The PDK used here is IHP SG13G2 with a modified .lib file: the timing, capacitance and power values were changed, while the .lef, .gds and wire RC files are unchanged. All results below are for the modified .lib, and differ from what the original PDK gives.

`src/rtl/weight_fetch_pkg.sv`:
```
// Shared defaults and state encoding for the weight fetch controller.
package weight_fetch_pkg;

    localparam int DW_DEF    = 16;
    localparam int AW_DEF    = 5;
    localparam int DEPTH_DEF = 28;

    // IDLE waits for START, FETCH issues BRAM reads, DRAIN empties the FIFO
    typedef enum logic [1:0] {
        IDLE  = 2'd0,
        FETCH = 2'd1,
        DRAIN = 2'd2
    } state_e;

endpackage

```
`src/rtl/weight_skid_fifo.sv`:
```
// Two-entry FIFO holding {index, last, data} for one BRAM read each.
// The head entry is presented combinationally; pops of an empty FIFO are ignored.
module weight_skid_fifo #(
    parameter int DW = 16,
    parameter int AW = 5
) (
    input  logic          clk,
    input  logic          rstn,
    input  logic          push,
    input  logic [DW-1:0] push_data,
    input  logic [AW-1:0] push_index,
    input  logic          push_last,
    input  logic          pop,
    output logic [1:0]    count,
    output logic [DW-1:0] head_data,
    output logic [AW-1:0] head_index,
    output logic          head_last
);

    logic       wr_ptr_q, wr_ptr_d;
    logic       rd_ptr_q, rd_ptr_d;
    logic [1:0] count_q, count_d;
    logic       do_pop;

    assign do_pop = pop && (count_q != 2'd0);

    // Pointer and occupancy bookkeeping
    always_comb begin
        wr_ptr_d = wr_ptr_q;
        rd_ptr_d = rd_ptr_q;
        count_d  = count_q;
        if (push) begin
            wr_ptr_d = ~wr_ptr_q;
        end
        if (do_pop) begin
            rd_ptr_d = ~rd_ptr_q;
        end
        case ({push, do_pop})
            2'b10:   count_d = count_q + 2'd1;
            2'b01:   count_d = count_q - 2'd1;
            default: count_d = count_q;
        endcase
    end

    // Register pointers and occupancy
    always_ff @(posedge clk) begin
        if (!rstn) begin
            wr_ptr_q <= 1'b0;
            rd_ptr_q <= 1'b0;
            count_q  <= 2'd0;
        end else begin
            wr_ptr_q <= wr_ptr_d;
            rd_ptr_q <= rd_ptr_d;
            count_q  <= count_d;
        end
    end

    // One storage slot per entry; a slot only loads when the write pointer selects it
    for (genvar gi = 0; gi < 2; gi++) begin : g_entry
        logic [DW-1:0] data_q, data_d;
        logic [AW-1:0] index_q, index_d;
        logic          last_q, last_d;

        // Load this slot on a push that targets it
        always_comb begin
            data_d  = data_q;
            index_d = index_q;
            last_d  = last_q;
            if (push && (wr_ptr_q == 1'(gi))) begin
                data_d  = push_data;
                index_d = push_index;
                last_d  = push_last;
            end
        end

        // Slot storage
        always_ff @(posedge clk) begin
            if (!rstn) begin
                data_q  <= '0;
                index_q <= '0;
                last_q  <= 1'b0;
            end else begin
                data_q  <= data_d;
                index_q <= index_d;
                last_q  <= last_d;
            end
        end
    end

    // Head selection
    always_comb begin
        head_data  = g_entry[0].data_q;
        head_index = g_entry[0].index_q;
        head_last  = g_entry[0].last_q;
        if (rd_ptr_q) begin
            head_data  = g_entry[1].data_q;
            head_index = g_entry[1].index_q;
            head_last  = g_entry[1].last_q;
        end
    end

    assign count = count_q;

endmodule

```
`src/rtl/weight_fetch_ctrl.sv`:
```
// Sweeps a weight BRAM from address 0 to DEPTH-1 and streams the words to the
// MAC over valid/ready. Reads have one cycle of latency (address at edge k,
// data captured at edge k+1); a credit check keeps the 2-entry FIFO from
// overflowing while still allowing one beat per cycle.
module weight_fetch_ctrl
    import weight_fetch_pkg::*;
#(
    parameter int DW    = DW_DEF,
    parameter int AW    = AW_DEF,
    parameter int DEPTH = DEPTH_DEF
) (
    input  logic          CLK,
    input  logic          RSTN,
    input  logic          START,
    output logic          BUSY,
    output logic          DONE,
    output logic [AW-1:0] ADDR,
    output logic          EN,
    output logic          WE,
    output logic [DW-1:0] DI,
    input  logic [DW-1:0] DO,
    output logic [DW-1:0] W_DATA,
    output logic [AW-1:0] W_INDEX,
    output logic          W_VALID,
    input  logic          W_READY,
    output logic          W_LAST
);

    state_e        state_q, state_d;
    logic          busy_q, busy_d;
    logic          done_q, done_d;
    logic [AW-1:0] addr_q, addr_d;
    logic          en_q, en_d;
    logic [AW-1:0] cnt_q, cnt_d;          // next address to issue
    logic          inflight_q, inflight_d;  // a read issued last cycle lands now

    logic [1:0]    fifo_count;
    logic          pop;
    logic          push_last;
    logic [2:0]    credit_need;
    logic [2:0]    credit_avail;
    logic          credit_ok;

    assign W_VALID   = (fifo_count != 2'd0);
    assign pop       = W_VALID && W_READY;
    assign push_last = (addr_q == AW'(DEPTH - 1));

    // Entries that will occupy the FIFO after this edge must leave room for one more
    assign credit_need  = {1'b0, fifo_count} + {2'b00, inflight_q};
    assign credit_avail = 3'd1 + {2'b00, pop};
    assign credit_ok    = (credit_need <= credit_avail);

    weight_skid_fifo #(
        .DW(DW),
        .AW(AW)
    ) u_fifo (
        .clk        (CLK),
        .rstn       (RSTN),
        .push       (inflight_q),
        .push_data  (DO),
        .push_index (addr_q),
        .push_last  (push_last),
        .pop        (pop),
        .count      (fifo_count),
        .head_data  (W_DATA),
        .head_index (W_INDEX),
        .head_last  (W_LAST)
    );

    // Next-state and registered-output logic for the sweep FSM
    always_comb begin
        state_d    = state_q;
        busy_d     = busy_q;
        done_d     = 1'b0;
        addr_d     = addr_q;
        en_d       = 1'b0;
        cnt_d      = cnt_q;
        inflight_d = 1'b0;
        case (state_q)
            IDLE: begin
                if (START) begin
                    busy_d     = 1'b1;
                    addr_d     = '0;
                    en_d       = 1'b1;
                    inflight_d = 1'b1;
                    cnt_d      = AW'(1);
                    state_d    = FETCH;
                end
            end
            FETCH: begin
                if (credit_ok) begin
                    addr_d     = cnt_q;
                    en_d       = 1'b1;
                    inflight_d = 1'b1;
                    if (cnt_q == AW'(DEPTH - 1)) begin
                        cnt_d   = '0;
                        state_d = DRAIN;
                    end else begin
                        cnt_d = cnt_q + AW'(1);
                    end
                end
            end
            DRAIN: begin
                addr_d = '0;
                if (pop && W_LAST) begin
                    done_d  = 1'b1;
                    busy_d  = 1'b0;
                    state_d = IDLE;
                end
            end
            default: begin
                state_d = IDLE;
                busy_d  = 1'b0;
                addr_d  = '0;
                cnt_d   = '0;
            end
        endcase
    end

    // State and output registers; reset discards any sweep in progress
    always_ff @(posedge CLK) begin
        if (!RSTN) begin
            state_q    <= IDLE;
            busy_q     <= 1'b0;
            done_q     <= 1'b0;
            addr_q     <= '0;
            en_q       <= 1'b0;
            cnt_q      <= '0;
            inflight_q <= 1'b0;
        end else begin
            state_q    <= state_d;
            busy_q     <= busy_d;
            done_q     <= done_d;
            addr_q     <= addr_d;
            en_q       <= en_d;
            cnt_q      <= cnt_d;
            inflight_q <= inflight_d;
        end
    end

    assign BUSY = busy_q;
    assign DONE = done_q;
    assign ADDR = addr_q;
    assign EN   = en_q;
    assign WE   = 1'b0;
    assign DI   = '0;

endmodule

```
`config.mk`:
```
export PLATFORM = ihp-sg13g2
export DESIGN_NAME = weight_fetch_ctrl
export DESIGN_NICKNAME = d
export VERILOG_FILES = /design/src/rtl/weight_fetch_pkg.sv /design/src/rtl/weight_skid_fifo.sv /design/src/rtl/weight_fetch_ctrl.sv
export SDC_FILE = /design/constraint.sdc
export NUM_CORES = 1
export LEC_CHECK = 0
export ABC_AREA = 1
export BUFFER_PORTS_ARGS = -buffer_cell sg13g2_buf_2
export CAP_MARGIN = 10
export CORE_MARGIN = 25
export CORE_UTILIZATION = 59
export DETAILED_ROUTE_END_ITERATION = 16
export GPL_ROUTABILITY_DRIVEN = 1
export HOLD_SLACK_MARGIN = 0.05
export LIB_FILES = /design/modified/sg13g2_stdcell_typ_1p20V_25C.lib
export PLACE_DENSITY = 0.93
export SLEW_MARGIN = 15
export SYNTH_ARGS = -nofsm -noshare
export SYNTH_HDL_FRONTEND = slang
export SYNTH_SLANG_ARGS = --single-unit
export TNS_END_PERCENT = 20
```
`constraint.sdc`:
```
create_clock -name CLK -period 1.3 [get_ports CLK]
set_input_delay 0.13 -clock CLK [delete_from_list [all_inputs] [get_ports CLK]]
set_output_delay 0.13 -clock CLK [all_outputs]
set_load 0.01 [all_outputs]
```
`ihp-sg13g2_excerpts/config.mk`:
```
# Some lines of ihp-sg13g2/config.mk
# The design's config.mk overrides what is set with ?=.
export DONT_USE_CELLS += \
sg13g2_lgcp_1 \
sg13g2_sighold \
sg13g2_slgcp_1 \
sg13g2_dfrbp_2
export MIN_ROUTING_LAYER    ?= Metal2
export MAX_ROUTING_LAYER    ?= Metal5
```
`ihp-sg13g2_excerpts/tech.lef`:
```
# Some lines of ihp-sg13g2/lef/sg13g2_tech.lef
LAYER Metal1
  TYPE ROUTING ;
  DIRECTION HORIZONTAL ;
  PITCH 0.42 ;
  WIDTH 0.16 ;
END Metal1
LAYER Metal2
  TYPE ROUTING ;
  DIRECTION VERTICAL ;
  PITCH 0.48 ;
  WIDTH 0.20 ;
END Metal2
LAYER Metal3
  TYPE ROUTING ;
  DIRECTION HORIZONTAL ;
  PITCH 0.42 ;
  WIDTH 0.20 ;
END Metal3
LAYER Metal4
  TYPE ROUTING ;
  DIRECTION VERTICAL ;
  PITCH 0.48 ;
  WIDTH 0.20 ;
END Metal4
LAYER Metal5
  TYPE ROUTING ;
  DIRECTION HORIZONTAL ;
  PITCH 0.42 ;
  WIDTH 0.20 ;
END Metal5
# Some lines of ihp-sg13g2/lef/sg13g2_stdcell.lef
SITE CoreSite
  CLASS CORE ;
  SIZE 0.48 BY 3.78 ;
END CoreSite
```
`ihp-sg13g2_excerpts/setRC.tcl`:
```
# Some lines of ihp-sg13g2/setRC.tcl
# Resistance in kohm and capacitance in pF, per um of wire. Final timing uses extracted values instead.
set_layer_rc -layer Metal2 -resistance 2.53519E-03 -capacitance 1.69121E-04
set_layer_rc -layer Metal3 -resistance 1.54329E-03 -capacitance 1.82832E-04
set_layer_rc -layer Metal4 -resistance 6.31424E-04 -capacitance 1.66454E-04
set_layer_rc -layer Metal5 -resistance 6.84051E-04 -capacitance 8.57431E-05
set_wire_rc -signal -resistance 2.07259E-03 -capacitance 1.73072E-04
set_wire_rc -clock -resistance 2.48603E-03 -capacitance 1.44812E-04
```
`ihp-sg13g2_excerpts/modified/cells.lib`:
```
/* Modified .lib (not the original IHP SG13G2 values) */
/* An excerpt, not the whole library; the values are the modified ones that the flow read. Cells:
   for some kinds of gate, the type with the most instances after synthesis (run 1). Some cells of
   the worst setup path after synthesis (run 1) are included. Some of that path's arcs have their
   delay table, with only the index points near the path's slews and loads. Further tables are
   examples, with their first few index points only. Other cells, attributes and tables are omitted.
   */
/* /design/modified/sg13g2_stdcell_typ_1p20V_25C.lib (modified) */
library (sg13g2_stdcell_typ_1p20V_25C) {
  delay_model : table_lookup;
  capacitive_load_unit (1,pf);
  leakage_power_unit : "1pW";
  time_unit : "1ns";
  voltage_unit : "1V";
  nom_voltage : 1.2;
  power_lut_template (POWER_7x7ds1) {
    variable_1 : input_transition_time;
    variable_2 : total_output_net_capacitance;
  }
  lu_table_template (TIMING_DELAY_7x7ds1) {
    variable_1 : input_net_transition;
    variable_2 : total_output_net_capacitance;
  }
  power_lut_template (passive_POWER_7x1ds1) {
    variable_1 : input_transition_time;
  }
  cell (sg13g2_a21oi_1) {
    area : 9.072;
    cell_leakage_power : 123.635;
    pin (Y) {
      direction : "output";
      function : "!((A1*A2)+B1)";
      max_capacitance : 0.3;
      timing () {
        related_pin : "A1";
        timing_sense : negative_unate;
        timing_type : combinational;
        cell_rise (TIMING_DELAY_7x7ds1) {
          index_1 ("0.0186, 0.0966, 0.174");
          index_2 ("0.001, 0.0234");
          values ( \
            "0.0342444, 0.130453", \
            "0.0530329, 0.154148", \
            "0.0633177, 0.17407" \
          );
        }
      }
      internal_power () {
        related_pin : "B1";
        rise_power (POWER_7x7ds1) {
          index_1 ("0.0186, 0.0966, 0.174");
          index_2 ("0.001, 0.0234");
          values ( \
            "0.00209454, 0.00251245", \
            "0.00203902, 0.00228001", \
            "0.00218285, 0.00220851" \
          );
        }
      }
    }
    pin (A1) {
      direction : "input";
      capacitance : 0.00286322;
      rise_capacitance : 0.00283662;
      fall_capacitance : 0.00288982;
    }
    pin (A2) {
      direction : "input";
      capacitance : 0.00289702;
      rise_capacitance : 0.00294103;
      fall_capacitance : 0.002853;
    }
    pin (B1) {
      direction : "input";
      capacitance : 0.00273438;
      rise_capacitance : 0.00280136;
      fall_capacitance : 0.0026674;
    }
  }
  cell (sg13g2_buf_1) {
    area : 7.2576;
    cell_leakage_power : 105.904;
    pin (X) {
      direction : "output";
      function : "A";
      max_capacitance : 0.3;
      timing () {
        related_pin : "A";
        timing_sense : positive_unate;
        timing_type : combinational;
        cell_rise (TIMING_DELAY_7x7ds1) {
          index_1 ("0.0186, 0.0966");
          index_2 ("0.001, 0.0234, 0.039");
          values ( \
            "0.0417488, 0.0968646, 0.133468", \
            "0.0696984, 0.125352, 0.162015" \
          );
        }
      }
    }
    pin (A) {
      direction : "input";
      capacitance : 0.00203705;
      rise_capacitance : 0.00206346;
      fall_capacitance : 0.00201065;
    }
  }
  cell (sg13g2_dfrbpq_1) {
    area : 48.9888;
    cell_leakage_power : 393.097;
    pin (Q) {
      direction : "output";
      function : "IQ";
      max_capacitance : 0.3;
      timing () {
        related_pin : "CLK";
        timing_sense : non_unate;
        timing_type : rising_edge;
        cell_rise (TIMING_DELAY_7x7ds1) {
          index_1 ("0.0186, 0.0966");
          index_2 ("0.0234, 0.039");
          values ( \
            "0.15952, 0.190708", \
            "0.186985, 0.218256" \
          );
        }
      }
    }
    pin (CLK) {
      direction : "input";
      capacitance : 0.00351749;
      rise_capacitance : 0.00377107;
      fall_capacitance : 0.00322165;
      internal_power () {
        rise_power (passive_POWER_7x1ds1) {
          index_1 ("0.0186, 0.0966, 0.174");
          values ( \
            "0.0082851, 0.00799537, 0.00801517" \
          );
        }
      }
    }
    pin (D) {
      direction : "input";
      capacitance : 0.00180292;
      rise_capacitance : 0.0017901;
      fall_capacitance : 0.00181574;
    }
    pin (RESET_B) {
      direction : "input";
      capacitance : 0.00646006;
      rise_capacitance : 0.00647267;
      fall_capacitance : 0.00644954;
    }
    ff (IQ,IQN) {
      clear : "RESET_B'";
      clocked_on : "CLK";
      next_state : "D";
    }
  }
  cell (sg13g2_inv_1) {
    area : 5.4432;
    cell_leakage_power : 42.8422;
    pin (Y) {
      direction : "output";
      function : "!(A)";
      max_capacitance : 0.3;
    }
    pin (A) {
      direction : "input";
      capacitance : 0.00367034;
      rise_capacitance : 0.00373658;
      fall_capacitance : 0.00360411;
    }
  }
  cell (sg13g2_inv_4) {
    area : 10.8864;
    pin (Y) {
      direction : "output";
      function : "!(A)";
      max_capacitance : 1.2;
      timing () {
        related_pin : "A";
        timing_sense : negative_unate;
        timing_type : combinational;
        cell_fall (TIMING_DELAY_7x7ds1) {
          index_1 ("0.0966, 0.174, 0.3294");
          index_2 ("0.001, 0.0936, 0.156");
          values ( \
            "0.0342189, 0.125914, 0.166456", \
            "0.0427293, 0.162241, 0.210113", \
            "0.0533446, 0.216627, 0.278281" \
          );
        }
      }
    }
    pin (A) {
      direction : "input";
      capacitance : 0.014363;
      rise_capacitance : 0.0146205;
      fall_capacitance : 0.0141053;
    }
  }
  cell (sg13g2_mux2_1) {
    area : 18.144;
    cell_leakage_power : 268.51;
    pin (X) {
      direction : "output";
      function : "(!S*A0)+(S*A1)";
      max_capacitance : 0.3;
      timing () {
        related_pin : "A0";
        timing_sense : positive_unate;
        timing_type : combinational;
        cell_rise (TIMING_DELAY_7x7ds1) {
          index_1 ("0.0186, 0.0966");
          index_2 ("0.001, 0.0234");
          values ( \
            "0.0513233, 0.0972002", \
            "0.0743939, 0.120487" \
          );
        }
      }
    }
    pin (A0) {
      direction : "input";
      capacitance : 0.00316983;
      rise_capacitance : 0.00321823;
      fall_capacitance : 0.00312141;
    }
    pin (A1) {
      direction : "input";
      capacitance : 0.00328846;
      rise_capacitance : 0.00333667;
      fall_capacitance : 0.00324024;
    }
    pin (S) {
      direction : "input";
      capacitance : 0.00575735;
      rise_capacitance : 0.00581011;
      fall_capacitance : 0.00570459;
    }
  }
  cell (sg13g2_nand2_1) {
    area : 7.2576;
    cell_leakage_power : 91.8075;
    pin (Y) {
      direction : "output";
      function : "!(A*B)";
      max_capacitance : 0.3;
      timing () {
        related_pin : "A";
        timing_sense : negative_unate;
        timing_type : combinational;
        cell_fall (TIMING_DELAY_7x7ds1) {
          index_1 ("0.0186, 0.0966, 0.174");
          index_2 ("0.001, 0.0234");
          values ( \
            "0.0223105, 0.0918651", \
            "0.0391691, 0.122543", \
            "0.0486718, 0.148887" \
          );
        }
      }
    }
    pin (A) {
      direction : "input";
      capacitance : 0.00279935;
      rise_capacitance : 0.00283981;
      fall_capacitance : 0.00275889;
    }
    pin (B) {
      direction : "input";
      capacitance : 0.00288878;
      rise_capacitance : 0.00300315;
      fall_capacitance : 0.00277439;
    }
  }
  cell (sg13g2_nand2_2) {
    area : 10.8864;
    pin (Y) {
      direction : "output";
      function : "!(A*B)";
      max_capacitance : 0.6;
      timing () {
        related_pin : "A";
        timing_sense : negative_unate;
        timing_type : combinational;
        cell_rise (TIMING_DELAY_7x7ds1) {
          index_1 ("0.0186, 0.0966, 0.174");
          index_2 ("0.001, 0.0468");
          values ( \
            "0.0151292, 0.0641529", \
            "0.0288392, 0.0957205", \
            "0.0354636, 0.120593" \
          );
        }
      }
    }
    pin (A) {
      direction : "input";
      capacitance : 0.00542387;
      rise_capacitance : 0.00551369;
      fall_capacitance : 0.00533406;
    }
    pin (B) {
      direction : "input";
      capacitance : 0.00554174;
      rise_capacitance : 0.00577374;
      fall_capacitance : 0.00530973;
    }
  }
  cell (sg13g2_nor2_1) {
    area : 7.2576;
    cell_leakage_power : 77.9481;
    pin (Y) {
      direction : "output";
      function : "!(A+B)";
      max_capacitance : 0.3;
      timing () {
        related_pin : "A";
        timing_sense : negative_unate;
        timing_type : combinational;
        cell_rise (TIMING_DELAY_7x7ds1) {
          index_1 ("0.0186, 0.0966, 0.174");
          index_2 ("0.001, 0.0234");
          values ( \
            "0.0343973, 0.141792", \
            "0.0538007, 0.167313", \
            "0.0643438, 0.189581" \
          );
        }
      }
    }
    pin (A) {
      direction : "input";
      capacitance : 0.00334475;
      rise_capacitance : 0.0033134;
      fall_capacitance : 0.0033761;
    }
    pin (B) {
      direction : "input";
      capacitance : 0.00321097;
      rise_capacitance : 0.00329205;
      fall_capacitance : 0.00312987;
    }
  }
  cell (sg13g2_o21ai_1) {
    area : 9.072;
    cell_leakage_power : 97.5128;
    pin (Y) {
      direction : "output";
      function : "!((A1+A2)*B1)";
      max_capacitance : 0.3;
      timing () {
        related_pin : "A1";
        timing_sense : negative_unate;
        timing_type : combinational;
        cell_rise (TIMING_DELAY_7x7ds1) {
          index_1 ("0.0186, 0.0966, 0.174");
          index_2 ("0.001, 0.0234, 0.039");
          values ( \
            "0.0688467, 0.230336, 0.340914", \
            "0.0982087, 0.263713, 0.374582", \
            "0.117301, 0.292278, 0.403553" \
          );
        }
      }
      internal_power () {
        related_pin : "B1";
        rise_power (POWER_7x7ds1) {
          index_1 ("0.0186, 0.0966");
          index_2 ("0.001, 0.0234, 0.039");
          values ( \
            "0.0009839, 0.00128227, 0.00127784", \
            "0.000894797, 0.00114514, 0.00116778" \
          );
        }
      }
    }
    pin (A1) {
      direction : "input";
      capacitance : 0.00300068;
      rise_capacitance : 0.00308312;
      fall_capacitance : 0.00291824;
    }
    pin (A2) {
      direction : "input";
      capacitance : 0.00297313;
      rise_capacitance : 0.00313951;
      fall_capacitance : 0.00280676;
    }
    pin (B1) {
      direction : "input";
      capacitance : 0.00285657;
      rise_capacitance : 0.00293666;
      fall_capacitance : 0.00277648;
    }
  }
  cell (sg13g2_tiehi) {
    area : 7.2576;
    cell_leakage_power : 46.4529;
    pin (L_HI) {
      direction : "output";
      function : "1";
    }
  }
  cell (sg13g2_xnor2_1) {
    area : 14.5152;
    cell_leakage_power : 216.191;
    pin (Y) {
      direction : "output";
      function : "!(A^B)";
      max_capacitance : 0.3;
      timing () {
        related_pin : "A";
        timing_sense : non_unate;
        timing_type : combinational;
        cell_rise (TIMING_DELAY_7x7ds1) {
          index_1 ("0.0186, 0.0966");
          index_2 ("0.001, 0.0234");
          values ( \
            "0.0533082, 0.182687", \
            "0.080299, 0.214211" \
          );
        }
      }
    }
    pin (A) {
      direction : "input";
      capacitance : 0.00635262;
      rise_capacitance : 0.00639013;
      fall_capacitance : 0.00631512;
    }
    pin (B) {
      direction : "input";
      capacitance : 0.00574979;
      rise_capacitance : 0.00577386;
      fall_capacitance : 0.00572572;
    }
  }
}
```
(results with the modified .lib)
== Yosys cells after proc, flatten, opt, wreduce, memory -nomap -nowiden ==
Index checks and enable logic that the tools add are counted.
W data, S select, Z words.

* Register bits: 63
* Latch bits: 0
* Bits in writable memories: 0
* ROM bits: 0
* Input bits: 20
* Output and inout bits: 48
* Logic and storage cells: 71
* Memories kept: 0

* $add $sub $neg: 5
* Multiply operators: 0
* Divide/modulo/power cells: 0
* $lt $le $gt $ge: 1
* Eq/ne operators: 10
* Shift-type cells: 0
* Multiplexer cells: 23
* Bitwise gates (word level): 4
* Reductions and logical operators: 13

{| class="wikitable"
|+ Operator list
! cell !! number
|-
| $mux W5 || 6
|-
| $mux W16 || 1
|-
| $pmux W5 S3 || 1
|-
| $eq A5 B5 Y1 const B || 2
|-
| $pmux W5 S2 || 1
|-
| $mux W2 || 4
|-
| $ne A2 B2 Y1 const B || 4
|-
| $mux W1 || 6
|-
| $pmux W2 S3 || 1
|-
| $reduce_and A3 Y1 || 2
|-
| $add A5 B1 Y5 const B || 1
|-
| $logic_and A1 B1 Y1 || 5
|-
| $eq A2 B1 Y1 const B || 2
|-
| $eq A2 B2 Y1 const B || 2
|-
| $not A1 Y1 || 4
|-
| $pmux W2 S2 || 1
|-
| $reduce_and A2 Y1 || 2
|-
| $reduce_and A4 Y1 || 1
|-
| $reduce_bool A2 Y1 || 2
|-
| $add A2 B1 Y3 || 1
|-
| $le A3 B2 Y1 || 1
|-
| $pmux W1 S3 || 1
|-
| $add A1 B1 Y2 const A || 1
|-
| $add A2 B1 Y2 const B || 1
|-
| other kinds (3) || 3
|}

== Logic depth before layout (Yosys ltp) ==
Gate-level depths: netlist (run 1).

* Depth in word-level cells: 6
* Gate-level depth with buffers: 10
* Gate-level depth less buffers: 10

== Cells and area by module ==
From an unflattened synthesis (run 1), not the netlist that was laid out.

* Cell total of the unflattened synthesis: 371
* Area total of the unflattened synthesis: 5987.5 um^2

{| class="wikitable"
|+ Modules (own cells, without submodules)
! module !! instances !! cells each !! area an instance (um^2) !! seq. area each (um^2)
|-
| weight_skid_fifo || 1 || 242 || 4314.6 || 2351.5
|-
| weight_fetch_ctrl || 1 || 129 || 1672.8 || 734.8
|}

== Worst setup path before layout (run 1) ==
Ideal clock, no wire load.

* Path kind: flip-flop to flip-flop
* Start: reg inflight_q
* End: reg state_q[0]
* Setup time: 88 ps
* Arrival time: 556 ps
* Data required time: 1212 ps
* Slack: 656 ps
* Stages on the path, launching flop included: 11
* Buffers on the path: 0
* Clock period less this slack: 644 ps
* Path through: dfrbpq_1 inv_4 nand2_2 nand2_2 nand2_2 nand2_1 nand2_1 nand2_2 nand2_1 nand2_1 a21oi_1

* Cells in the longest elaborated chain, start to end: 4

{| class="wikitable"
|+ RTL lines
! item !! RTL line !! RTL
|-
| from (decl) || weight_fetch_ctrl.sv:35 || <nowiki>logic inflight_q, inflight_d;</nowiki>
|-
| from (signal assigned) || weight_fetch_ctrl.sv:137 || <nowiki>inflight_q <= inflight_d;</nowiki>
|-
| $add A2 B1 Y3 || weight_fetch_ctrl.sv:49 || <nowiki>assign credit_need = {1'b0, fifo_count} + {2'b00, inflight_q};</nowiki>
|-
| $le A3 B2 Y1 || weight_fetch_ctrl.sv:51 || <nowiki>assign credit_ok = (credit_need <= credit_avail);</nowiki>
|-
| $ne A2 B2 Y1 (no line) || -- ||
|-
| $reduce_and A4 Y1 (no line) || -- ||
|-
| to (signal assigned) || weight_fetch_ctrl.sv:131 || <nowiki>state_q <= state_d;</nowiki>
|-
| to (decl) || weight_fetch_ctrl.sv:29 || <nowiki>state_e state_q, state_d;</nowiki>
|}

Every way passes these cells.
A chain may end at the register's enable or synchronous reset.

== Final worst setup path (run 1) ==
* Start: reg u_fifo.rd_ptr_q
* End: out W_DATA[11]

* Cells in the longest elaborated chain, start to end: 1

{| class="wikitable"
|+ RTL lines
! item !! RTL line !! RTL
|-
| from (decl) || weight_skid_fifo.sv:21 || <nowiki>logic rd_ptr_q, rd_ptr_d;</nowiki>
|-
| from (signal assigned) || weight_skid_fifo.sv:53 || <nowiki>rd_ptr_q <= rd_ptr_d;</nowiki>
|-
| $mux W16 || weight_skid_fifo.sv:95 || <nowiki>if (rd_ptr_q) begin</nowiki>
|-
| to (decl) || weight_fetch_ctrl.sv:22 || <nowiki>output logic [DW-1:0] W_DATA,</nowiki>
|}

Every way passes these cells.

== The excerpt's cells in the synthesized netlist (run 1) ==
{| class="wikitable"
|+ Cells by type
! cell type !! number !! area of all instances (um^2)
|-
| a21oi_1 || 64 || 580.6
|-
| dfrbpq_1 || 63 || 3086.3
|-
| o21ai_1 || 46 || 417.3
|-
| inv_1 || 32 || 174.2
|-
| nand2_1 || 27 || 196.0
|-
| buf_1 || 25 || 181.4
|-
| mux2_1 || 21 || 381.0
|-
| nor2_1 || 14 || 101.6
|-
| nand2_2 || 7 || 76.2
|-
| xnor2_1 || 3 || 43.5
|-
| inv_4 || 3 || 32.7
|-
| tiehi || 1 || 7.3
|-
| other types (12) || 40 || 406.4
|-
| all cells || 346 || 5684.5
|}

== Worst setup path after synthesis (run 1), arc by arc ==
Ideal clock, no wire load.

* Path kind: flip-flop to flip-flop
* Launch clock arrival: 0.0000 ns

{| class="wikitable"
|+ Arc by arc
! cell type !! timing arc !! edges !! input transition (ns) !! fanout !! load capacitance (pF) !! arc delay (ns)
|-
| dfrbpq_1 || CLK->Q || rise->rise || 0.0000 || 6 || 0.0369 || 0.1800
|-
| inv_4 || A->Y || rise->fall || 0.1132 || 3 || 0.0176 || 0.0536
|-
| nand2_2 || A->Y || fall->rise || 0.0374 || 1 || 0.0055 || 0.0237
|-
| nand2_2 || A->Y || rise->fall || 0.0185 || 2 || 0.0111 || 0.0369
|-
| nand2_2 || A->Y || fall->rise || 0.0348 || 2 || 0.0057 || 0.0233
|-
| nand2_1 || A->Y || rise->fall || 0.0203 || 2 || 0.0055 || 0.0368
|-
| nand2_1 || A->Y || fall->rise || 0.0326 || 1 || 0.0055 || 0.0298
|-
| nand2_2 || A->Y || rise->fall || 0.0336 || 10 || 0.0291 || 0.0710
|-
| nand2_1 || A->Y || fall->rise || 0.0721 || 1 || 0.0028 || 0.0323
|-
| nand2_1 || A->Y || rise->fall || 0.0245 || 1 || 0.0029 || 0.0295
|-
| a21oi_1 || A1->Y || fall->rise || 0.0261 || 1 || 0.0018 || 0.0395
|}

* Arrival time: 0.5563 ns
* Data required time: 1.2125 ns
* Slack: 0.6562 ns

(results with the modified .lib)
==> results.cfg, run 1 <==
[cts]
cts.repair_timing.setup_buffer_count = 0
worst_skew_pair_latency_ns = 0.26
path_clk_slew_ns = 0.03
cts_resized = 0
cts-buffers-inserted = 17
tritoncts = done
ctsHoldBuffers = 17
root_buffer = sg13g2_buf_4
clockBufferDepth = 2
cts_htree_levels = 4
clock-sinks = 63

[floorplan]
die_x_um = 148
design.core.area_um2 = 9210
initial_utilization = 0.617
die_area_um2 = 21900
placementRows = 25
well_tap_count = 0
io_pins = 68
die-height_um = 148

[placement]
hpwlAfterDp_um = 8660
finalWeightedCongestion = 0.499
port-buffer-count = 50
detailedPlace.worstSlack_ns = 0.381

[setup_path]
cpMaxStageDelayCell = sg13g2_buf_1
timing_worst_setup_path_type = reg2out
cp_num_buf_inv = 2
critical_path_start_type = flop
critical-path-top-delay-family = buffers and inverters
timing.reg2reg.setup_slack_ns = 0.33
critPathCaptureType = output pin
worstPathArrival_ns = 0.89
timing.critical_path.cells = buf_1 -> mux2_1 -> buf_2
crit_path_max_fanout = 7
worst_ep_required_time_ns = 1.17
crit_path_max_incr_delay_ns = 0.21

[timing]
maxSlewHeadroom = 0.922
post-route-min-period_ns = 1.02
rsz0062_at_grt = false
setup-violations-final = 0
slew_viol_final = 0
part_of_the_cycle_the_worst_path_needs = 0.782
fmax_mhz = 983
finalHoldViolCount = 0
drv_fanout = 1
totalNegativeSetupSlack_ns = 0
worst_slack_ns = 0.283
fin_skew_ns = 0.00250
tightestPinTransition_ns = 0.197

[global_route]
first_global_vias = 2827
groute.usage.overall = 0.0791
grt_start_max_net_pins = 17
wire_length_of_the_first_global_routing_pass_um = 19000
antenna_violations_before_repair = 0
grt-ovfl-total = 0

[status]
run_status = finished with violations
violations = max-fanout violations

[layout]
most_common_cell_after_layout_fill_and_taps_aside = sg13g2_a21oi_1
most-common-layout-cells = sg13g2_a21oi_1, sg13g2_dfrbpq_1, sg13g2_tiehi
fraction_of_layout_instances_using_a_drive_strength_above_1 = 0.168
nets = 522
ff_latch_area_um2 = 3090
areaGrowthSynthToFinish_pct = 27.9
fill_cells = 346
antenna_cells_inserted = 0
multiInputGateArea_um2 = 2060

[synthesis]
synth_warnings = 1
ys_seq_area_frac = 0.543
post-synth-top-area-cell = sg13g2_dfrbpq_1
yosys-top-cells-area = sg13g2_dfrbpq_1, sg13g2_a21oi_1, sg13g2_o21ai_1
netlist.area_leader.share = 0.543
netlist_instances = 346
synth_area_um2 = 5680
post_synth_num_cell_types = 24
syn_avg_cell_area_um2 = 16.4
ys_ff_latch = 63

[power_and_ir_drop]
max_rail_drop_vdd_uv = 5280
power_per_cell_area_nw_per_um2 = 603
p_leak_nw = 150

[route]
drtPass1Iterations = 4
drt_wl_total_um = 12200
via_count = 2794
vias_per_cell = 5.58
detailedRoute.firstIterationViolations = 233
ant_nets = 0
per_cell_routed_wire_length_um = 24.3
route.detailed.drc = 0

[worst_hold_path]
min_path_type = in2reg

[flow_run]
cap_viol_max_count = 0
==> where the power goes <==
part	internal (mW)	switching (mW)	total (mW)
clock network	0.857	0.588	1.45
registers	2.15	0.0962	2.25
logic	0.271	0.418	0.688
total	3.28	1.10	4.38
==> per-layer routing <==
metal,share of wire,track usage,routed length (µm)
Metal2,0.57,0.222,6990
Metal3,0.38,0.104,4640
Metal4,0.046,0.00589,560
Metal5,0.00016,0,2
==> cells in the mapped netlist <==
library cell     count
sg13g2_nor2_1       14
sg13g2_buf_1        25
sg13g2_tiehi         1
sg13g2_tielo         1
sg13g2_a21oi_1      64
sg13g2_mux2_1       21
sg13g2_nor2b_1       1
sg13g2_o21ai_1      46
sg13g2_nand3_1      11
sg13g2_a21oi_2       1
sg13g2_inv_1        32
sg13g2_buf_8         2
sg13g2_xnor2_1       3
sg13g2_nor2_2        2
sg13g2_a221oi_1      1
sg13g2_nand2_1      27
sg13g2_nor3_1        6
sg13g2_buf_4         1
sg13g2_dfrbpq_1     63
sg13g2_buf_2         7
sg13g2_nand2_2       7
sg13g2_nand2b_1      5
sg13g2_inv_2         2
sg13g2_inv_4         3
==> final timing paths <==
check | from | end | cells after the start
worst max-delay path | u_fifo.rd_ptr_q | W_DATA[11] | 3
worst min-delay path | RSTN | u_fifo.count[0] | 3
worst max register to register | inflight_q | u_fifo.g_entry[1].data_q[6] | 6
worst min register to register | u_fifo.g_entry[1].data_q[15] | u_fifo.g_entry[1].data_q[15] | 2
==> sequential cells by signal (all words and copies together), names as in the netlist <==
signal / count
u_fifo.g_entry.last_q: 2
cnt_q: 5
state_q: 2
u_fifo.g_entry.index_q: 10
u_fifo.wr_ptr_q: 1
inflight_q: 1
DONE: 1
BUSY: 1
ADDR: 5
u_fifo.g_entry.data_q: 32
u_fifo.rd_ptr_q: 1
u_fifo.count: 2
==> kinds of logic after synthesis <==
logic type	synth area share
AOI/OAI and AO/OA	0.181
and+or+nand+nor	0.106
xor gates and xnor gates	0.00766
muxes	0.0670
DFF	0.543
other	0.00255
buffers and inverters	0.0929
==> worst reg2reg max path, stage delays in order, from the launching register on <==
cell and delay [ns]:
sg13g2_dfrbpq_1 0.19, sg13g2_nand2_1 0.13, sg13g2_inv_2 0.08, sg13g2_buf_1 0.14
sg13g2_buf_1 0.16, sg13g2_o21ai_1 0.11, sg13g2_a21oi_1 0.07
==> through the flow <==
stage | cells | hold WS [ns] | instance area (µm²) | total power, mW | util
floorplan | 424 | 0.202 | 6250 | 2.68 | -
global placement | 466 | 0.213 | 6600 | 2.86 | 0.716
detailed placement | 466 | 0.221 | 6600 | 2.90 | 0.716
CTS | 501 | 0.0639 | 7270 | 4.36 | 0.790
global route | 501 | 0.0737 | 7270 | 4.58 | 0.790
finish | 501 | 0.0698 | 7270 | 4.38 | 0.790
==> final cells by class <==
cell class	instances	area share
timing repair buffer	94	0.128
inverter	37	0.0304
clock buffer	17	0.0539
tie	80	0.0798
clock inverter	1	0.000749
multi-input combinational	209	0.283
sequential	63	0.424
Power figures use the tool's default switching activity.
==> run 2, diff against run 1 <==
--- a/config.mk
+++ b/config.mk
@@ -9,12 +9,12 @@
 export BUFFER_PORTS_ARGS = -buffer_cell sg13g2_buf_2
 export CAP_MARGIN = 10
 export CORE_MARGIN = 25
-export CORE_UTILIZATION = 59
+export CORE_UTILIZATION = 55
 export DETAILED_ROUTE_END_ITERATION = 16
 export GPL_ROUTABILITY_DRIVEN = 1
 export HOLD_SLACK_MARGIN = 0.05
 export LIB_FILES = /design/modified/sg13g2_stdcell_typ_1p20V_25C.lib
-export PLACE_DENSITY = 0.93
+export PLACE_DENSITY = 0.87
 export SLEW_MARGIN = 15
 export SYNTH_ARGS = -nofsm -noshare
 export SYNTH_HDL_FRONTEND = slang
==> constraint.sdc (replaced) <==
create_clock -name CLK -period 1 [get_ports CLK]
set_input_delay 0.1 -clock CLK [delete_from_list [all_inputs] [get_ports CLK]]
set_output_delay 0.1 -clock CLK [all_outputs]
set_load 0.01 [all_outputs]
(results with the modified .lib)
==> run 2 against run 1 <==
Net effect:
- first-iteration DRC count up 6.4%
- clock power up 28%
- the flow still finishes with violations (max-fanout violations)
- die area up 4.8%
- routed wire length down 2.9%
- combinational power up 35%
- largest cell class unchanged
- clock skew up 0.00088 ns
- cell count up 0.40%
- critical path depth up 1
- sequential share of layout area down 0.47 points
==> results.cfg, run 2 (synthesis gave the netlist of run 1 again) <==
[route]
ant_nets = 0
via_count = 2764
drtPass1Iterations = 4
drt_wl_total_um = 11800
vias_per_cell = 5.50
per_cell_routed_wire_length_um = 23.6
route.detailed.drc = 0
detailedRoute.firstIterationViolations = 248

[layout]
ff_latch_area_um2 = 3090
biggestRegsByFlops = u_fifo.g_entry.data_q: 32 flops, u_fifo.g_entry.index_q: 10 flops
most-common-layout-cells = sg13g2_a21oi_1, sg13g2_dfrbpq_1, sg13g2_tiehi
post_layout_nonfiller_instances = 503
multiInputGateArea_um2 = 2060
nets = 524
fraction_of_layout_instances_using_a_drive_strength_above_1 = 0.177
most_common_cell_after_layout_fill_and_taps_aside = sg13g2_a21oi_1
fill_cells = 440
largest_register = u_fifo.g_entry.data_q
antenna_cells_inserted = 0
largest_register_ff_count = 32
areaGrowthSynthToFinish_pct = 29.4

[setup_path]
worst_ep_required_time_ns = 0.90
cp_num_buf_inv = 3
cpMaxStageDelayCell = sg13g2_dfrbpq_1
critical-path-top-delay-family = buffers and inverters
critical_path_start_type = flop
critPathCaptureType = output pin
crit_path_max_fanout = 8
worstPathArrival_ns = 0.82
timing_worst_setup_path_type = reg2out
timing.critical_path.cells = buf_8 -> buf_4 -> mux2_1 -> buf_2
crit_path_max_incr_delay_ns = 0.18

[power_and_ir_drop]
p_leak_nw = 177
p_switching_mw = 1.40
max_rail_drop_vdd_uv = 15500
comb_power_share = 0.163
total_power_mw = 5.69
pwr-share-seq = 0.512
cellInternalPower_mw = 4.29
clkPwrFrac = 0.325
power_switching_share = 0.246
power_per_cell_area_nw_per_um2 = 774

[timing]
fin_skew_ns = 0.00338
part_of_the_cycle_the_worst_path_needs = 0.923
fmax_mhz = 1080
setup-violations-final = 0
drv_fanout = 1
tightestPinTransition_ns = 0.202
maxSlewHeadroom = 0.919
totalNegativeSetupSlack_ns = 0
worst_slack_ns = 0.0765
finalHoldViolCount = 0
post-route-min-period_ns = 0.923
rsz0062_at_grt = false
slew_viol_final = 0
hold_slack_final_ns = 0.107

[placement]
post-place-cells = 467
finalWeightedCongestion = 0.496
port-buffer-count = 50
hpwlAfterDp_um = 8600
detailedPlace.worstSlack_ns = 0.132

[cts]
cts-buffers-inserted = 17
root_buffer = sg13g2_buf_4
worst_skew_pair_latency_ns = 0.25
tritoncts = done
cts_htree_levels = 4
clockBufferDepth = 2
path_clk_slew_ns = 0.02
cts.repair_timing.setup_buffer_count = 0
clock-sinks = 63

[worst_hold_path]
min_path_type = in2reg

[floorplan]
placementRows = 26
well_tap_count = 0
die_x_um = 152
io_pins = 68
die-height_um = 152
die_area_um2 = 23000
initial_utilization = 0.574
design.core.area_um2 = 9910

[status]
violations = max-fanout violations
run_status = finished with violations

[global_route]
first_global_vias = 2812
antenna_violations_before_repair = 0
grt_start_max_net_pins = 17
wire_length_of_the_first_global_routing_pass_um = 18700
groute.usage.overall = 0.0716
grt-ovfl-total = 0

[flow_run]
cap_viol_max_count = 0
run 2: power by group through the flow:
stage | Sequential (mW) | Clock (mW) | Combinational [mW]
2_1_floorplan | 2.90 | 0 | 0.582
3_3_place_gp | 2.92 | 0 | 0.824
3_5_place_dp | 2.93 | 0 | 0.855
4_1_cts | 2.91 | 1.87 | 0.908
5_1_grt | 2.94 | 2.00 | 1.04
6_report | 2.92 | 1.85 | 0.928
run 2: per-stage QoR:
stage / util / cell area [µm²]
2_1_floorplan: - / 6250
3_3_place_gp: 0.671 / 6650
3_5_place_dp: 0.671 / 6650
4_1_cts: 0.741 / 7340
5_1_grt: 0.742 / 7350
6_report: 0.742 / 7350
run 2: worst paths after layout:
| kind | startpoint | to | slack [ns] | cells after the start |
|---|---|---|---|---|
| min reg2reg | u_fifo.g_entry[1].data_q[15] | u_fifo.g_entry[1].data_q[15] | 0.22 | 2 |
| max | u_fifo.rd_ptr_q | W_DATA[11] | 0.08 | 4 |
| min | W_READY | DONE | 0.11 | 5 |
| max reg2reg | inflight_q | u_fifo.g_entry[1].data_q[13] | 0.13 | 6 |
run 2: timing repair:
action,4_1_cts,5_1_grt
hold buffers,18,0
resized for setup,0,3
endpoints found under the setup margin,0,16
endpoints found under the hold margin,38,0
run 2: per-layer routing:
metal | vias to the layer above | global-route usage | wire length (µm)
Metal1 | 1424 | - | -
Metal2 | 1248 | 0.199 | 6590
Metal3 | 88 | 0.0978 | 4630
Metal4 | 4 | 0.00194 | 604
Metal5 | - | 0 | 24
run 2: tightest hold or removal path: cells and delay by family:
kind	cells	cell delay, ns
AO/OA/AOI/OAI	1	0.05
buffers and inverters	2	0.12
AND/OR/NAND/NOR	2	0.06
run 2: area by class of cell:
class	count	share of cell area
Clock inverter	1	0.000740
Clock buffer	17	0.0533
Timing Repair Buffer	96	0.138
Tie cell	80	0.0790
Inverter	37	0.0301
Multi-Input combinational cell	209	0.280
Sequential cell	63	0.420
==> run 3, diff against run 2 <==
--- a/config.mk
+++ b/config.mk
@@ -9,12 +9,12 @@
 export BUFFER_PORTS_ARGS = -buffer_cell sg13g2_buf_2
 export CAP_MARGIN = 10
 export CORE_MARGIN = 25
-export CORE_UTILIZATION = 55
+export CORE_UTILIZATION = 35
 export DETAILED_ROUTE_END_ITERATION = 16
 export GPL_ROUTABILITY_DRIVEN = 1
 export HOLD_SLACK_MARGIN = 0.05
 export LIB_FILES = /design/modified/sg13g2_stdcell_typ_1p20V_25C.lib
-export PLACE_DENSITY = 0.87
+export PLACE_DENSITY = 0.61
 export SLEW_MARGIN = 15
 export SYNTH_ARGS = -nofsm -noshare
 export SYNTH_HDL_FRONTEND = slang
(results with the modified .lib)
==> run 3 against run 2 <==
Net effect:
- the run still ends with max-fanout violations unresolved
- worst setup slack better by 0.020 ns
- clock skew shrank 0.00099 ns
- via count shrank 6.0%
- cell area increased by 1.1%
- non-clock buffer count is 9 higher
- first-iteration DRC count down 62%
- utilization decreased by 27 points
- cell count increased by 1.8%
- critical path type unchanged
- highest routed layer is now Metal4
==> results.cfg, run 3 (synthesis gave the netlist of run 1 again) <==
[status]
run_status = finished with violations
violations = max-fanout violations

[power_and_ir_drop]
p_leak_nw = 456
max_rail_drop_vdd_uv = 9880
power_per_cell_area_nw_per_um2 = 762
total_power_mw = 5.67

[layout]
most-common-layout-cells = sg13g2_a21oi_1, sg13g2_tiehi, sg13g2_dfrbpq_1
largest_register_ff_count = 32
areaGrowthSynthToFinish_pct = 30.8
biggestRegsByFlops = u_fifo.g_entry.data_q: 32 flops, u_fifo.g_entry.index_q: 10 flops
fill_cells = 974
largest_register = u_fifo.g_entry.data_q
fraction_of_layout_instances_using_a_drive_strength_above_1 = 0.182
nets = 533
most_common_cell_after_layout_fill_and_taps_aside = sg13g2_a21oi_1
antenna_cells_inserted = 0

[timing]
fin_skew_ns = 0.00239
finalHoldViolCount = 0
part_of_the_cycle_the_worst_path_needs = 0.903
post-route-min-period_ns = 0.903
tightestPinTransition_ns = 0.201
maxSlewHeadroom = 0.920
worst_slack_ns = 0.0966
fmax_mhz = 1110
totalNegativeSetupSlack_ns = 0
drv_fanout = 1
setup-violations-final = 0
slew_viol_final = 0
rsz0062_at_grt = false

[worst_hold_path]
min_from = W_READY
timing.hold.worst_endpoint = DONE
worst_hold_path.num_cells = 5
min_path_type = in2reg

[route]
drt_wl_total_um = 10900
per_cell_routed_wire_length_um = 21.2
detailedRoute.firstIterationViolations = 95
ant_nets = 0
via_count = 2597
route.detailed.drc = 0
vias_per_cell = 5.07
drtPass1Iterations = 4

[floorplan]
placementRows = 33
design.core.area_um2 = 15800
die-height_um = 177
initial_utilization = 0.360
die_x_um = 177
io_pins = 68
die_area_um2 = 31500
well_tap_count = 0

[cts]
path_clk_slew_ns = 0.03
clockBufferDepth = 2
worst_skew_pair_latency_ns = 0.26
tritoncts = done
root_buffer = sg13g2_buf_4
cts-buffers-inserted = 17
cts.repair_timing.setup_buffer_count = 0
cts_htree_levels = 4
clock-sinks = 63

[global_route]
wire_length_of_the_first_global_routing_pass_um = 17400
first_global_vias = 2854
antenna_violations_before_repair = 0
grt_start_max_net_pins = 17
groute.usage.overall = 0.0491
grt-ovfl-total = 0

[placement]
hpwlAfterDp_um = 8520
port-buffer-count = 50
finalWeightedCongestion = 0.517
detailedPlace.worstSlack_ns = 0.173

[setup_path]
crit_path_max_fanout = 8
worst_ep_required_time_ns = 0.90
reg2reg_to = u_fifo.g_entry[0].data_q[15]
rr_startpoint = inflight_q
worst_r2r_path_depth = 5
worstPathArrival_ns = 0.80
timing_worst_setup_path_type = reg2out
critPathCaptureType = output pin
critical_path_start_type = flop
timing.reg2reg.setup_slack_ns = 0.13

[flow_run]
cap_viol_max_count = 0
[run 3: cell types whose count changed in the layout (fill, tap and decap cells not counted)]
cell                  change
sg13g2_dfrbpq_1           -1
sg13g2_buf_2              +3
sg13g2_dlygate4sd3_1      +1
sg13g2_dfrbpq_2           +1
sg13g2_buf_1              +5
[run 3: worst max-delay path, stage by stage (launching register included)]
cell and delay (ns):
sg13g2_dfrbpq_2 0.17, sg13g2_buf_8 0.09, sg13g2_buf_2 0.10, sg13g2_mux2_1 0.12, sg13g2_buf_2 0.07
[run 3: worst max path at each step]
stage	start	to	slack, ns	cells past startpoint
floorplan	inflight_q	state_q[0]	0.36	10
global placement	inflight_q	u_fifo.g_entry[1].index_q[2]	0.22	5
detailed placement	inflight_q	u_fifo.g_entry[1].data_q[12]	0.17	5
CTS	u_fifo.rd_ptr_q	W_DATA[3]	0.02	4
global route	u_fifo.rd_ptr_q	W_DATA[4]	0.03	4
finish	u_fifo.rd_ptr_q	W_DATA[4]	0.1	4
[run 3: per-layer routing]
layer | global-route usage | share of wire | wire (µm)
Metal4 | 0 | 0.0058 | 63
Metal2 | 0.116 | 0.53 | 5750
Metal3 | 0.0837 | 0.46 | 5040
Metal5 | 0 | 0 | 0
[run 3: timing repair]
action                                  in CTS  in global routing
gates resized for setup                      2                  1
hold endpoints to repair                    37                  0
endpoints found under the setup margin       8                 14
hold buffers                                19                  0
[run 3: final cells by class]
cell class | count | area [µm²] | share of cell area
clock inverters | 1 | 5.44 | 0.000732
inverters | 37 | 221 | 0.0298
tie cells | 80 | 581 | 0.0781
multi-input cells | 209 | 2060 | 0.276
flip-flops and latches | 63 | 3090 | 0.415
clock buffers | 17 | 392 | 0.0527
repair buffers | 105 | 1090 | 0.147
[run 3: metrics by stage]
step / cell area [µm²] / hold slack [ns] / instances / utilization
global route: 7440 / 0.0702 / 512 / 0.470
global placement: 6710 / 0.218 / 475 / 0.425
finish: 7440 / 0.0791 / 512 / 0.470
floorplan: 6250 / 0.179 / 424 / -
CTS: 7430 / 0.0667 / 512 / 0.470
detailed placement: 6710 / 0.215 / 475 / 0.425
[run 3: report_power, final]
part           internal (mW)  total (mW)  switching [mW]
registers               2.80        2.92           0.116
logic                  0.391       0.908           0.516
clock network           1.11        1.85           0.731
